This design was run with modified .lib files in place of the original ASAP7 PDK's. Gate delays, capacitances and power were changed (see the excerpt below), so these are not the results of the original ASAP7. The PDK's .lef, .gds and wire RC files are unchanged.

File: src/rtl/riscv_pkg.sv
// Shared RV32I datapath definitions: operand width, register index width,
// the index and data word types, and the hardwired-zero register index.
package riscv_pkg;

  localparam int XLEN       = 32;
  localparam int REG_ADDR_W = 5;

  typedef logic [REG_ADDR_W-1:0] reg_idx_t;
  typedef logic [XLEN-1:0]       word_t;

  localparam reg_idx_t ZERO_REG = 5'd0;

endpackage : riscv_pkg

File: src/rtl/rf_read_port.sv
// One combinational register-file read port: x0 reads as zero, otherwise the
// stored entry is returned. When REGFILE_BYPASS_EN is defined, a write
// presented in the same cycle to the same index is forwarded (write-first),
// except while reset is asserted.
module rf_read_port
  import riscv_pkg::*;
#(
  parameter int DATA_W = XLEN,
  parameter int ADDR_W = REG_ADDR_W
) (
  input  logic              rst,
  input  logic              we,
  input  logic [ADDR_W-1:0] wr_addr,
  input  logic [DATA_W-1:0] wr_data,
  input  logic [ADDR_W-1:0] rd_addr,
  input  logic [DATA_W-1:0] stored_data,
  output logic [DATA_W-1:0] rd_data
);

`ifdef REGFILE_BYPASS_EN
  // Zero-check first, then forward a same-cycle write, else stored contents.
  always_comb begin
    rd_data = stored_data;
    if (rd_addr == ZERO_REG) begin
      rd_data = '0;
    end else if (we && !rst && (wr_addr == rd_addr)) begin
      rd_data = wr_data;
    end
  end
`else
  // Without forwarding the write-side inputs have no effect on the read.
  logic unused_write_side;
  assign unused_write_side = &{1'b0, rst, we, wr_addr, wr_data};

  // Zero-check, else stored contents (old value during a same-cycle write).
  always_comb begin
    rd_data = stored_data;
    if (rd_addr == ZERO_REG) begin
      rd_data = '0;
    end
  end
`endif

endmodule : rf_read_port

File: src/rtl/reg_file.sv
// 32 x 32-bit RV32I integer register file: two combinational read ports and
// one synchronous write port; x0 is hardwired to zero. Read port 2 feeds the
// register-operand input of the ALU-source mux.
// Optional macro REGFILE_BYPASS_EN enables write-first forwarding on reads.
module reg_file
  import riscv_pkg::*;
#(
  parameter int DATA_W = XLEN,
  parameter int ADDR_W = REG_ADDR_W
) (
  input  logic              clk,
  input  logic              rst,
  input  logic              we,
  input  logic [ADDR_W-1:0] wr_addr,
  input  logic [DATA_W-1:0] wr_data,
  input  logic [ADDR_W-1:0] rd_addr1,
  input  logic [ADDR_W-1:0] rd_addr2,
  output logic [DATA_W-1:0] rd_data1,
  output logic [DATA_W-1:0] rd_data2
);

  localparam int DEPTH = 2 ** ADDR_W;

  // Flop-based storage: the whole array must clear in one reset cycle and
  // both reads are asynchronous, so this cannot map onto block RAM.
  logic [DATA_W-1:0] entry_reg [DEPTH];

  // Reset clears every entry and wins over a write; x0 is never written.
  always_ff @(posedge clk) begin
    if (rst) begin
      for (int i = 0; i < DEPTH; i++) begin
        entry_reg[i] <= '0;
      end
    end else if (we && (wr_addr != ZERO_REG)) begin
      entry_reg[wr_addr] <= wr_data;
    end
  end

  // Both read ports share one helper; gather them into arrays for the loop.
  logic [ADDR_W-1:0] rd_addr_arr [2];
  logic [DATA_W-1:0] rd_data_arr [2];

  assign rd_addr_arr[0] = rd_addr1;
  assign rd_addr_arr[1] = rd_addr2;
  assign rd_data1       = rd_data_arr[0];
  assign rd_data2       = rd_data_arr[1];

  genvar gi;
  generate
    for (gi = 0; gi < 2; gi++) begin : g_read_port
      rf_read_port #(
        .DATA_W (DATA_W),
        .ADDR_W (ADDR_W)
      ) u_read_port (
        .rst         (rst),
        .we          (we),
        .wr_addr     (wr_addr),
        .wr_data     (wr_data),
        .rd_addr     (rd_addr_arr[gi]),
        .stored_data (entry_reg[rd_addr_arr[gi]]),
        .rd_data     (rd_data_arr[gi])
      );
    end
  endgenerate

endmodule : reg_file

File: config.mk
export PLATFORM = asap7
export DESIGN_NAME = reg_file
export DESIGN_NICKNAME = d
export VERILOG_FILES = /design/src/rtl/riscv_pkg.sv /design/src/rtl/rf_read_port.sv /design/src/rtl/reg_file.sv
export SDC_FILE = /design/constraint.sdc
export NUM_CORES = 2
export LEC_CHECK = 0
export ABC_CLOCK_PERIOD_IN_PS = 693
export BUFFER_PORTS_ARGS = -buffer_cell BUFx3_ASAP7_75t_R
export CAP_MARGIN = 20
export CORE_MARGIN = 1.5
export CORE_UTILIZATION = 50
export CORNER = WC
export DETAILED_ROUTE_END_ITERATION = 12
export GPL_TIMING_DRIVEN = 0
export PLACE_DENSITY_LB_ADDON = 0.3
export REMOVE_ABC_BUFFERS = 1
export SLEW_MARGIN = 20
export SYNTH_ARGS = -nofsm -noshare
export SYNTH_HDL_FRONTEND = slang
export SYNTH_SLANG_ARGS = --single-unit
export TNS_END_PERCENT = 100
export WC_NLDM_LIB_FILES = /design/modified/asap7sc7p5t_AO_RVT_SS_nldm_211120.lib /design/modified/asap7sc7p5t_INVBUF_RVT_SS_nldm_220122.lib /design/modified/asap7sc7p5t_OA_RVT_SS_nldm_211120.lib /design/modified/asap7sc7p5t_SIMPLE_RVT_SS_nldm_211120.lib /design/modified/asap7sc7p5t_SEQ_RVT_SS_nldm_220123.lib
File: constraint.sdc
# times in ps, capacitances in fF
create_clock -name clk -period 693 [get_ports clk]
set_clock_uncertainty 20 [all_clocks]
set_input_delay 138.6 -clock clk [delete_from_list [all_inputs] [get_ports clk]]
set_output_delay 138.6 -clock clk [all_outputs]
set_load 1 [all_outputs]
File: asap7_excerpts/config.mk
# From asap7/config.mk (excerpt)
# The design's config.mk overrides what is set with ?=.
export DONT_USE_CELLS          = *x1p*_ASAP7* *xp*_ASAP7*
export DONT_USE_CELLS          += SDF* ICG*
export PLACE_DENSITY ?= 0.60
export MIN_ROUTING_LAYER       ?= M2
export MIN_CLK_ROUTING_LAYER   ?= M4
export MAX_ROUTING_LAYER       ?= M7
File: asap7_excerpts/tech.lef
# From asap7/lef/asap7_tech_1x_201209.lef (excerpt)
LAYER M2
  TYPE ROUTING ;
  DIRECTION HORIZONTAL ;
  WIDTH 0.018 ;
  PITCH 0.045 0.036 ;
END M2
LAYER M3
  TYPE ROUTING ;
  DIRECTION VERTICAL ;
  PITCH 0.036 ;
  WIDTH 0.018 ;
END M3
LAYER M4
  TYPE ROUTING ;
  DIRECTION HORIZONTAL ;
  PITCH 0.048 ;
  WIDTH 0.024 ;
END M4
LAYER M5
  TYPE ROUTING ;
  DIRECTION VERTICAL ;
  PITCH 0.048 ;
  WIDTH 0.024 ;
END M5
LAYER M6
  TYPE ROUTING ;
  DIRECTION HORIZONTAL ;
  PITCH 0.064 ;
  WIDTH 0.032 ;
END M6
LAYER M7
  TYPE ROUTING ;
  DIRECTION VERTICAL ;
  PITCH 0.064 ;
  WIDTH 0.032 ;
  TYPE ROUTING ;
  DIRECTION VERTICAL ;
END M7
# From asap7/lef/asap7sc7p5t_28_R_1x_220121a.lef (excerpt)
SITE asap7sc7p5t
  CLASS CORE ;
  SIZE 0.054 BY 0.270 ;
END asap7sc7p5t
File: asap7_excerpts/setRC.tcl
# From asap7/setRC.tcl (excerpt)
# kohm/um and fF/um, for estimates until the routed wires are extracted.
set_layer_rc -layer M2 -resistance 4.62311E-02 -capacitance 1.84542E-01
set_layer_rc -layer M3 -resistance 3.63251E-02 -capacitance 1.53955E-01
set_layer_rc -layer M4 -resistance 2.03083E-02 -capacitance 1.89434E-01
set_layer_rc -layer M5 -resistance 1.93005E-02 -capacitance 1.71593E-01
set_layer_rc -layer M6 -resistance 1.18619E-02 -capacitance 1.76146E-01
set_layer_rc -layer M7 -resistance 1.25311E-02 -capacitance 1.47030E-01
set_wire_rc -signal -resistance 3.23151E-02 -capacitance 1.73323E-01
set_wire_rc -clock -resistance 5.13971E-02 -capacitance 1.44549E-01
File: asap7_excerpts/modified/cells.lib
/* modified .lib: these are not the original PDK's values */
/* Excerpt of the modified library that the flow read. It holds, for a selection of cell families,
   the type with the most instances after synthesis. Some cells of the worst setup path after
   synthesis are included. Delay tables are given for some arcs of that path, cut to the rows and
   columns near its slews and loads. Of an arc's conditions, only those that set its delay on the
   path are kept. The other tables are samples, cut to their first index points. All files have the
   units and conditions of the first. Other cells, attributes and tables are omitted. */
/* /design/modified/asap7sc7p5t_AO_RVT_SS_nldm_211120.lib (modified) */
library (asap7sc7p5t_AO_RVT_SS_nldm_211120) {
  delay_model : table_lookup;
  capacitive_load_unit (1,ff);
  leakage_power_unit : "1pW";
  time_unit : "1ps";
  voltage_unit : "1V";
  nom_voltage : 0.63;
  lu_table_template (delay_template_7x7_x1) {
    variable_1 : input_net_transition;
    variable_2 : total_output_net_capacitance;
  }
  cell (AO21x1_ASAP7_75t_R) {
    area : 0.08748;
    leakage_power () {
      value : 1436.01;
    }
    pin (Y) {
      direction : output;
      function : "(A1 * A2) + (B)";
      timing () {
        related_pin : "A1";
        timing_sense : positive_unate;
        timing_type : combinational;
        cell_fall (delay_template_7x7_x1) {
          index_1 ("10, 20");
          index_2 ("0.72, 1.44, 2.88");
          values ( \
            "25.7699, 29.6466, 36.2124", \
            "28.1794, 32.0098, 38.6005" \
          );
        }
      }
    }
    pin (A1) {
      direction : input;
      capacitance : 0.473346;
      rise_capacitance : 0.473346;
      fall_capacitance : 0.466495;
    }
    pin (A2) {
      direction : input;
      capacitance : 0.485992;
      rise_capacitance : 0.485773;
      fall_capacitance : 0.485992;
    }
    pin (B) {
      direction : input;
      capacitance : 0.48681;
      rise_capacitance : 0.483314;
      fall_capacitance : 0.48681;
    }
  }
}
/* /design/modified/asap7sc7p5t_INVBUF_RVT_SS_nldm_220122.lib (modified) */
library (asap7sc7p5t_INVBUF_RVT_SS_nldm_211120) {
  lu_table_template (delay_template_7x7_x1) {
    variable_1 : input_net_transition;
    variable_2 : total_output_net_capacitance;
  }
  cell (BUFx2_ASAP7_75t_R) {
    area : 0.0729;
    leakage_power () {
      value : 1263.55;
    }
    pin (Y) {
      direction : output;
      function : "A";
    }
    pin (A) {
      direction : input;
      capacitance : 0.481175;
      rise_capacitance : 0.481175;
      fall_capacitance : 0.481056;
    }
  }
  cell (BUFx6f_ASAP7_75t_R) {
    area : 0.1458;
    pin (Y) {
      direction : output;
      function : "A";
      timing () {
        related_pin : "A";
        timing_sense : positive_unate;
        timing_type : combinational;
        cell_fall (delay_template_7x7_x1) {
          index_1 ("5, 10");
          index_2 ("2.88, 5.76");
          values ( \
            "22.263, 25.4758", \
            "24.0588, 27.2109" \
          );
        }
      }
    }
    pin (A) {
      direction : input;
      capacitance : 1.06328;
      rise_capacitance : 1.06328;
      fall_capacitance : 1.06212;
    }
  }
  cell (INVx1_ASAP7_75t_R) {
    area : 0.04374;
    leakage_power () {
      value : 530.369;
    }
    pin (Y) {
      direction : output;
      function : "!A";
      timing () {
        related_pin : "A";
        timing_sense : negative_unate;
        timing_type : combinational;
        cell_rise (delay_template_7x7_x1) {
          index_1 ("5, 10, 20");
          index_2 ("0.72, 1.44");
          values ( \
            "10.9296, 16.0856", \
            "12.8761, 18.0676", \
            "16.731, 22.0317" \
          );
        }
      }
    }
    pin (A) {
      direction : input;
      capacitance : 0.630855;
      rise_capacitance : 0.630855;
      fall_capacitance : 0.630142;
    }
  }
}
/* /design/modified/asap7sc7p5t_OA_RVT_SS_nldm_211120.lib (modified) */
library (asap7sc7p5t_OA_RVT_SS_nldm_211120) {
  lu_table_template (delay_template_7x7_x1) {
    variable_1 : input_net_transition;
    variable_2 : total_output_net_capacitance;
  }
  power_lut_template (power_template_7x7_x1) {
    variable_1 : input_transition_time;
    variable_2 : total_output_net_capacitance;
  }
  cell (OA211x2_ASAP7_75t_R) {
    area : 0.11664;
    pin (Y) {
      direction : output;
      function : "(A1 * B * C) + (A2 * B * C)";
      timing () {
        related_pin : "B";
        timing_sense : positive_unate;
        timing_type : combinational;
        when : "(A1 * A2 * C)";
        cell_fall (delay_template_7x7_x1) {
          index_1 ("20, 40");
          index_2 ("1.44, 2.88, 5.76");
          values ( \
            "71.3887, 79.1048, 91.2159", \
            "80.0989, 87.8099, 99.9795" \
          );
        }
      }
      timing () {
        related_pin : "C";
        timing_sense : positive_unate;
        timing_type : combinational;
        when : "(A1 * A2 * B)";
        cell_fall (delay_template_7x7_x1) {
          index_1 ("5, 10");
          index_2 ("1.44, 2.88, 5.76");
          values ( \
            "68.5814, 76.4113, 88.6358", \
            "70.5426, 78.3319, 90.5506" \
          );
        }
      }
    }
    pin (A1) {
      direction : input;
      capacitance : 0.398216;
      rise_capacitance : 0.396048;
      fall_capacitance : 0.398216;
    }
    pin (A2) {
      direction : input;
      capacitance : 0.423635;
      rise_capacitance : 0.423635;
      fall_capacitance : 0.423239;
    }
    pin (B) {
      direction : input;
      capacitance : 0.321149;
      rise_capacitance : 0.321149;
      fall_capacitance : 0.316743;
    }
    pin (C) {
      direction : input;
      capacitance : 0.330137;
      rise_capacitance : 0.330137;
      fall_capacitance : 0.324077;
    }
  }
  cell (OA21x2_ASAP7_75t_R) {
    area : 0.10206;
    leakage_power () {
      value : 2121.33;
    }
    pin (Y) {
      direction : output;
      function : "(A1 * B) + (A2 * B)";
      internal_power () {
        related_pin : "B";
        when : "(!A1 * A2)";
        rise_power (power_template_7x7_x1) {
          index_1 ("5, 10, 20");
          index_2 ("1.44, 2.88, 5.76");
          values ( \
            "0.101864, 0.106339, 0.110508", \
            "0.100439, 0.104756, 0.108997", \
            "0.0980315, 0.101941, 0.106176" \
          );
        }
      }
    }
    pin (A1) {
      direction : input;
      capacitance : 0.451444;
      rise_capacitance : 0.447331;
      fall_capacitance : 0.451444;
    }
    pin (A2) {
      direction : input;
      capacitance : 0.477773;
      rise_capacitance : 0.477773;
      fall_capacitance : 0.477088;
    }
    pin (B) {
      direction : input;
      capacitance : 0.467815;
      rise_capacitance : 0.467815;
      fall_capacitance : 0.462481;
    }
  }
}
/* /design/modified/asap7sc7p5t_SIMPLE_RVT_SS_nldm_211120.lib (modified) */
library (asap7sc7p5t_SIMPLE_RVT_SS_nldm_211120) {
  lu_table_template (delay_template_7x7_x1) {
    variable_1 : input_net_transition;
    variable_2 : total_output_net_capacitance;
  }
  power_lut_template (power_template_7x7_x1) {
    variable_1 : input_transition_time;
    variable_2 : total_output_net_capacitance;
  }
  cell (AND2x2_ASAP7_75t_R) {
    area : 0.08748;
    leakage_power () {
      value : 1739.01;
    }
    pin (Y) {
      direction : output;
      function : "(A * B)";
      timing () {
        related_pin : "A";
        timing_sense : positive_unate;
        timing_type : combinational;
        cell_rise (delay_template_7x7_x1) {
          index_1 ("5, 10, 20");
          index_2 ("1.44, 2.88");
          values ( \
            "36.2644, 43.5359", \
            "38.0919, 45.3597", \
            "41.4491, 48.6943" \
          );
        }
      }
    }
    pin (A) {
      direction : input;
      capacitance : 0.545945;
      rise_capacitance : 0.545945;
      fall_capacitance : 0.533328;
    }
    pin (B) {
      direction : input;
      capacitance : 0.598273;
      rise_capacitance : 0.597663;
      fall_capacitance : 0.598273;
    }
  }
  cell (NAND2x1_ASAP7_75t_R) {
    area : 0.08748;
    leakage_power () {
      value : 1152.49;
    }
    pin (Y) {
      direction : output;
      function : "(!A) + (!B)";
      timing () {
        related_pin : "A";
        timing_sense : negative_unate;
        timing_type : combinational;
        cell_rise (delay_template_7x7_x1) {
          index_1 ("5, 10");
          index_2 ("0.72, 1.44");
          values ( \
            "18.1154, 23.8596", \
            "20.1053, 25.8988" \
          );
        }
      }
      internal_power () {
        related_pin : "B";
        rise_power (power_template_7x7_x1) {
          index_1 ("5, 10");
          index_2 ("0.72, 1.44, 2.88");
          values ( \
            "0.165672, 0.170854, 0.174624", \
            "0.158868, 0.165357, 0.169851" \
          );
        }
      }
    }
    pin (A) {
      direction : input;
      capacitance : 1.11913;
      rise_capacitance : 1.11913;
      fall_capacitance : 1.07983;
    }
    pin (B) {
      direction : input;
      capacitance : 1.11858;
      rise_capacitance : 1.11847;
      fall_capacitance : 1.11858;
    }
  }
  cell (NOR3x1_ASAP7_75t_R) {
    area : 0.16038;
    leakage_power () {
      value : 1984.09;
    }
    pin (Y) {
      direction : output;
      function : "(!A * !B * !C)";
      timing () {
        related_pin : "A";
        timing_sense : negative_unate;
        timing_type : combinational;
        cell_rise (delay_template_7x7_x1) {
          index_1 ("5, 10");
          index_2 ("0.72, 1.44");
          values ( \
            "10.2833, 13.8466", \
            "11.0719, 14.6738" \
          );
        }
      }
    }
    pin (A) {
      direction : input;
      capacitance : 1.18718;
      rise_capacitance : 1.18718;
      fall_capacitance : 1.18267;
    }
    pin (B) {
      direction : input;
      capacitance : 1.1508;
      rise_capacitance : 1.1163;
      fall_capacitance : 1.1508;
    }
    pin (C) {
      direction : input;
      capacitance : 1.10748;
      rise_capacitance : 1.06622;
      fall_capacitance : 1.10748;
    }
  }
  cell (OR3x1_ASAP7_75t_R) {
    area : 0.08748;
    leakage_power () {
      value : 1177.71;
    }
    pin (Y) {
      direction : output;
      function : "(A) + (B) + (C)";
      timing () {
        related_pin : "C";
        timing_sense : positive_unate;
        timing_type : combinational;
        cell_fall (delay_template_7x7_x1) {
          index_1 ("10, 20, 40");
          index_2 ("0.72, 1.44, 2.88");
          values ( \
            "49.5972, 55.7902, 65.9245", \
            "51.8446, 58.0281, 68.1399", \
            "55.9569, 62.133, 72.2103" \
          );
        }
      }
    }
    pin (A) {
      direction : input;
      capacitance : 0.680982;
      rise_capacitance : 0.680982;
      fall_capacitance : 0.680064;
    }
    pin (B) {
      direction : input;
      capacitance : 0.63352;
      rise_capacitance : 0.625343;
      fall_capacitance : 0.63352;
    }
    pin (C) {
      direction : input;
      capacitance : 0.634166;
      rise_capacitance : 0.623088;
      fall_capacitance : 0.634166;
    }
  }
}
/* /design/modified/asap7sc7p5t_SEQ_RVT_SS_nldm_220123.lib (modified) */
library (asap7sc7p5t_SEQ_RVT_SS_nldm_220123) {
  lu_table_template (delay_template_7x7) {
    variable_1 : input_net_transition;
    variable_2 : total_output_net_capacitance;
  }
  power_lut_template (passive_power_template_7x1) {
    variable_1 : input_transition_time;
  }
  cell (DFFHQNx1_ASAP7_75t_R) {
    area : 0.2916;
    leakage_power () {
      value : 4029.75;
    }
    pin (QN) {
      direction : output;
      function : "IQN";
      timing () {
        related_pin : "CLK";
        timing_sense : non_unate;
        timing_type : rising_edge;
        cell_rise (delay_template_7x7) {
          index_1 ("5, 10");
          index_2 ("0.72, 1.44, 2.88");
          values ( \
            "53.7369, 59.6971, 69.4565", \
            "55.1464, 61.1025, 70.8665" \
          );
        }
      }
    }
    pin (CLK) {
      direction : input;
      capacitance : 0.571697;
      rise_capacitance : 0.571606;
      fall_capacitance : 0.571697;
      internal_power () {
        when : "(!D * !QN)";
        fall_power (passive_power_template_7x1) {
          index_1 ("5, 10");
          values ( \
            "0.410685, 0.408771" \
          );
        }
      }
    }
    pin (D) {
      direction : input;
      capacitance : 0.671649;
      rise_capacitance : 0.671649;
      fall_capacitance : 0.663881;
    }
    ff (IQN,IQNN) {
      clocked_on : "CLK";
      next_state : "!D";
    }
  }
}
(results with the modified .lib)
Word-level counts from Yosys, hierarchy flattened:

Memory sizes are Yosys's and may differ from the RTL's.
Cells that the tools add are included.

* bits in latches: 0
* logic and storage cells: 16
* flip-flop bits (word level): 0
* memories: 1
* ROM bits: 0
* output and inout port bits: 64
* RAM bits: 1024

Memories
* entry_reg: depth 32, width 32, read ports 2, clocked after Yosys merged registers in 0, write ports 32, line reg_file.sv:26 `logic [DATA_W-1:0] entry_reg [DEPTH];`

* bitwise operators: 0
* magnitude comparators: 0
* mux-type cells: 10
* $mul: 0
* divide/modulo/power cells: 0
* add/subtract/negate cells: 0
* shift-type cells: 0
* reductions and logical operators: 5
* equal/unequal tests: 0

Operators by type and width (count)
* $mux W32: 3
* $reduce_or A32 Y1: 1
* $logic_not A5 Y1: 2
* $mux W1: 6
* $mux W5: 1
* $reduce_bool A5 Y1: 1
* $logic_and A1 B1 Y1: 1

Depth between registers and ports, before layout:

* depth in word-level cells: 7
* gate-level depth with buffers: 11

Cells and area by module:

A second synthesis with hierarchy kept.

* cell total of the unflattened synthesis: 6841
* area, all modules: 892.063 um^2

Modules (own cells, without submodules)
* reg_file: times used 1, seq. area each 289.267 um^2, cells each 6769, area an instance 881.828 um^2
* rf_read_port: times used 2, seq. area each 0.000 um^2, cells each 36, area an instance 5.118 um^2

Worst setup path before layout:

OpenSTA, ideal clock, no wires.

* path kind: input -> output
* start point: input rd_addr2[0]
* end point: output rd_data2[6]
* arrival: 498.9 ps
* path buffers: 5
* stages on the path: 9
* path slack: 35.5 ps
* cells stage by stage: BUFx6f > BUFx12f > BUFx12f > BUFx3 > OA211x2 > OR3x1 > AO21x1 > OA211x2 > BUFx3

* cells in the longest elaborated chain, start to end: 2
* elaborated cells between the ends (all ways): 3

Ends and longest elaborated chain
* from (decl): line reg_file.sv:17 `input logic [ADDR_W-1:0] rd_addr2,`
* $mem_v2 Z32 W32 / $logic_not A5 Y1 (equally long branches)
* $mux W32 (*): line rf_read_port.sv:38 `if (rd_addr == ZERO_REG) begin`
* to (decl): line reg_file.sv:19 `output logic [DATA_W-1:0] rd_data2`

Mark *: on every way between the ends. The rest lies on a longest branch, timed or not.

Worst setup path after layout:

* start point: input rd_addr1[0]
* end point: output rd_data1[17]

* cells in the longest elaborated chain, start to end: 2
* elaborated cells between the ends (all ways): 3

Ends and longest elaborated chain
* from (decl): line reg_file.sv:16 `input logic [ADDR_W-1:0] rd_addr1,`
* $mem_v2 Z32 W32 / $logic_not A5 Y1 (equally long branches)
* $mux W32 (*): line rf_read_port.sv:38
* to (decl): line reg_file.sv:18 `output logic [DATA_W-1:0] rd_data1,`

Marked as above.

The excerpt's cells in the synthesized netlist:

Instances and area
* DFFHQNx1: count 992, area 289.267 um^2
* OA21x2: count 916, area 93.487 um^2
* BUFx2: count 739, area 53.873 um^2
* NAND2x1: count 730, area 63.860 um^2
* OA211x2: count 665, area 77.566 um^2
* INVx1: count 561, area 24.538 um^2
* AO21x1: count 382, area 33.417 um^2
* OR3x1: count 306, area 26.769 um^2
* AND2x2: count 189, area 16.534 um^2
* NOR3x1: count 128, area 20.529 um^2
* BUFx6f: count 12, area 1.750 um^2
* types not in the excerpt (26): count 1578, area 193.724 um^2
* total: count 7198, area 895.314 um^2

Cell delays on the worst setup path before layout:

OpenSTA, ideal clock, no wires.

* path kind: input -> output
* arrival at the input port: 138.6 ps

Arc by arc
* BUFx6f: pins A->Y, transitions fall->fall, input transition 0.0 ps, fanout 3, output load 3.76 fF, arc delay 21.5 ps
* BUFx12f: pins A->Y, transitions fall->fall, input transition 13.0 ps, fanout 10, output load 8.63 fF, arc delay 26.9 ps
* BUFx12f: pins A->Y, transitions fall->fall, input transition 14.6 ps, fanout 10, output load 16.06 fF, arc delay 31.3 ps
* BUFx3: pins A->Y, transitions fall->fall, input transition 20.8 ps, fanout 10, output load 6.62 fF, arc delay 38.9 ps
* OA211x2: pins B->Y, transitions fall->fall, input transition 27.7 ps, fanout 1, output load 0.63 fF, arc delay 70.4 ps
* OR3x1: pins C->Y, transitions fall->fall, input transition 25.3 ps, fanout 1, output load 0.47 fF, arc delay 50.8 ps
* AO21x1: pins A1->Y, transitions fall->fall, input transition 18.4 ps, fanout 1, output load 0.32 fF, arc delay 25.7 ps
* OA211x2: pins C->Y, transitions fall->fall, input transition 9.9 ps, fanout 1, output load 0.56 fF, arc delay 65.7 ps
* BUFx3: pins A->Y, transitions fall->fall, input transition 24.8 ps, fanout 1, output load 1.00 fF, arc delay 29.2 ps

* arrival: 498.9 ps
* required time: 534.4 ps
* path slack: 35.5 ps

(results with the modified .lib)
==> impl_metrics.toml <==
[clocking]
clkLatencyLatePin_ps = 143
cts-buffers-inserted = 68
htreeDepth = 3
tritoncts = "built"
clk_pin_slew_ps = 22
postCtsHoldBufs = 0
cts.sinks = 992
clockBufferDepth = 3
root_buffer = "BUFx8"

[floorplanning]
die_area_mm2 = 0.002053
pin_count = 114
die_w_um = 45.32
dieHeight_um = 45.32
initial_core_util = 0.5027
rows = 156
core_area_mm2 = 0.001781

[final_layout]
largest_register_ffs = 992
ff_latch_area_um2 = 289.3
layout_commonest_cell = "DFFHQNx1"
layout_common_cells = "992 x DFFHQNx1, 916 x OA21x2, 734 x OAI21x1"
multiInputGateArea_um2 = 514.5
diodes = 0
fillCellCount = 8301
synthToLayoutAreaGrowth_pct = 15.60
drive_above_1_share = 0.4150
fin_nets = 7429
utilization = 0.5812

[power]
pwr-share-seq = 0.428
power_density_mw_per_mm2 = 2847
pwr-share-comb = 0.201
internal_power_mw = 2.018
p_sw_mw = 0.9149
p_leak_nw = 13850
p_total_mw = 2.946
peakVddDrop_mv = 1.853
p_sw_frac = 0.3105
power_frac_clock = 0.371

[critical_path]
start_kind = "primary input"
crit_fanout = 20
rrSetupSlack_ps = 485
r2r-start = "entry_reg[22][15]"
cp.required_ps = 534
reg2reg_to = "entry_reg[22][15]"
reg2reg_depth = 3
critPathKind = "in -> out"
end_kind = "output port"
crit_end = "rd_data1[17]"
crit_start = "rd_addr1[0]"
arrival_ps = 652

[global_route]
grt_max_degree = 74
grt_pass1_vias = 62420
grt.total_usage = 0.1715
grt_first_pass_wirelength_um = 42260
overflow = 0

[placement]
gp_congestion = 0.5466
hpwl_um = 17940
portBuffers = 113

[yosys]
postSynthCellCount = 7198
synth-main-ff-cell = "DFFHQNx1"
synth.yosys.seq_area_share = 0.3231
yosysWarnings = 1
ys_seq_elements = 992
synth_area_um2 = 895.3
async_flop_share = 0
syn_area_per_cell_um2 = 0.1244
ys_types = 37

[sta]
tightest_slew_ps = 217.2
fmax_ghz = 1.234
hold_viol = 0
slew-limit-headroom = 0.3212
rsz0062_at_grt = "yes"
fin_crit_sh = 1.169
slew_violations = 0
setup_slack_ps = -117.2
setup_violations = 74
fin_crit_ps = 810.2

[routing]
wl_m4_um = 5780
num_vias = 76590
wire_per_inst_um = 3.984
dr_wl_m3_um = 14860
dr.pass1.iters = 5
post_drt_via_cell_ratio = 9.794
ant_nets = 0
drt_wl_total_um = 31150
initialDrtViolationCount = 2188
wl_m2_um = 9012
route.detailed.drc = 0

[run_status]
violations = "setup timing"
status = "finished, violations left"

[flow_run]
drv_cap = 0

[min_path]
min_path_type = "in -> reg"
==> synthesized netlist by cell type, types with 36 or more instances <==
library cell  number  share of area
OA211x2          665          0.087
OA21x2           916           0.10
NAND2x1          730          0.071
AND3x1            70         0.0068
AND2x2           189          0.018
NOR2x1            70         0.0068
BUFx3            110          0.011
DFFHQNx1         992           0.32
AO21x1           382          0.037
OA31x2            51          0.012
NOR3x1           128          0.023
AOI221x1          36         0.0082
OR3x1            306          0.030
AOI21x1           39         0.0051
INVx1            561          0.027
AO32x1           185          0.024
AOI211x1          38         0.0074
OAI21x1          734          0.096
OR2x2             48         0.0047
BUFx2            739          0.060
AO221x1           86          0.014
==> cell type report <==
type / count / share of cell area
multi-input cells: 4763 / 0.4971
clock inverters: 29 / 0.002592
well taps: 391 / 0.01102
clock buffers: 91 / 0.02288
flip-flops and latches: 992 / 0.2795
repair inverters: 3 / 0.0003381
repair buffers: 986 / 0.1603
inverters: 565 / 0.02630
==> per-layer routing <==
metal	vias up	part of all wire	global-route usage
M1	25830	-	-
M2	41590	0.29	0.3744
M3	8064	0.48	0.3491
M4	1068	0.19	0.06361
M5	34	0.047	0.04790
M6	8	0.00090	0.0004169
M7	-	0.00071	0.001156
==> worst min-delay path by stage <==
stage	from	end	slack, ps	cells past startpoint
after global routing	wr_data[25]	entry_reg[12][25]	33	2
after floorplan	entry_reg[12][0]	entry_reg[12][0]	59	2
final	wr_data[11]	entry_reg[15][11]	42	2
after detailed placement	entry_reg[12][8]	entry_reg[12][8]	61	2
after CTS	wr_data[31]	entry_reg[12][31]	33	2
after global placement	entry_reg[12][18]	entry_reg[12][18]	60	2
==> worst max-delay path, cell delays in order <==
cell and delay, ps:
BUFx16f 20, BUFx3 36, BUFx16f 37, BUFx24 55
BUFx12f 30, BUFx12f 31, NAND2x1 14, OA211x2 71
OR3x1 54, AO221x1 41, OA31x2 55, BUFx3 29
==> per-stage QoR <==
stage                     hold slack [ps]  std cells  setup slack [ps]  instance area (µm²)  TNS [ps]
final                               42.26       7820            -117.2                 1035     -5111
after global routing                33.03       7820            -114.6                 1035     -5222
after CTS                           32.68       7780            -93.09                 1027     -4140
after detailed placement            60.59       7368            -293.6                938.4    -80464
after global placement              59.94       6822             -5047                847.5  -4371200
after floorplan                     58.57       6318            -655.4                826.2   -335061
==> logic make-up after synthesis <==
| logic type | synth area share |
|---|---|
| AO/OA/AOI/OAI | 0.4081 |
| buffers and inverters | 0.1048 |
| flip-flops | 0.3231 |
| AND/OR/NAND/NOR | 0.1640 |
==> repair_timing <==
item,CTS,global route
setup buffers,157,27
endpoints found under the setup margin,134,100
gates cloned,137,18
gates resized for setup,310,60
pin swaps,176,73
==> power by group through the flow <==
stage          registers [mW]  clock network (mW)  logic, mW
2_1_floorplan            1.30                   0      0.238
3_3_place_gp             1.30                   0      0.624
3_5_place_dp             1.30                   0      0.470
4_1_cts                  1.26                1.09      0.567
5_1_grt                  1.26                1.13      0.603
6_report                 1.26                1.09      0.592
Note: power is estimated with default switching activity, not from simulation.
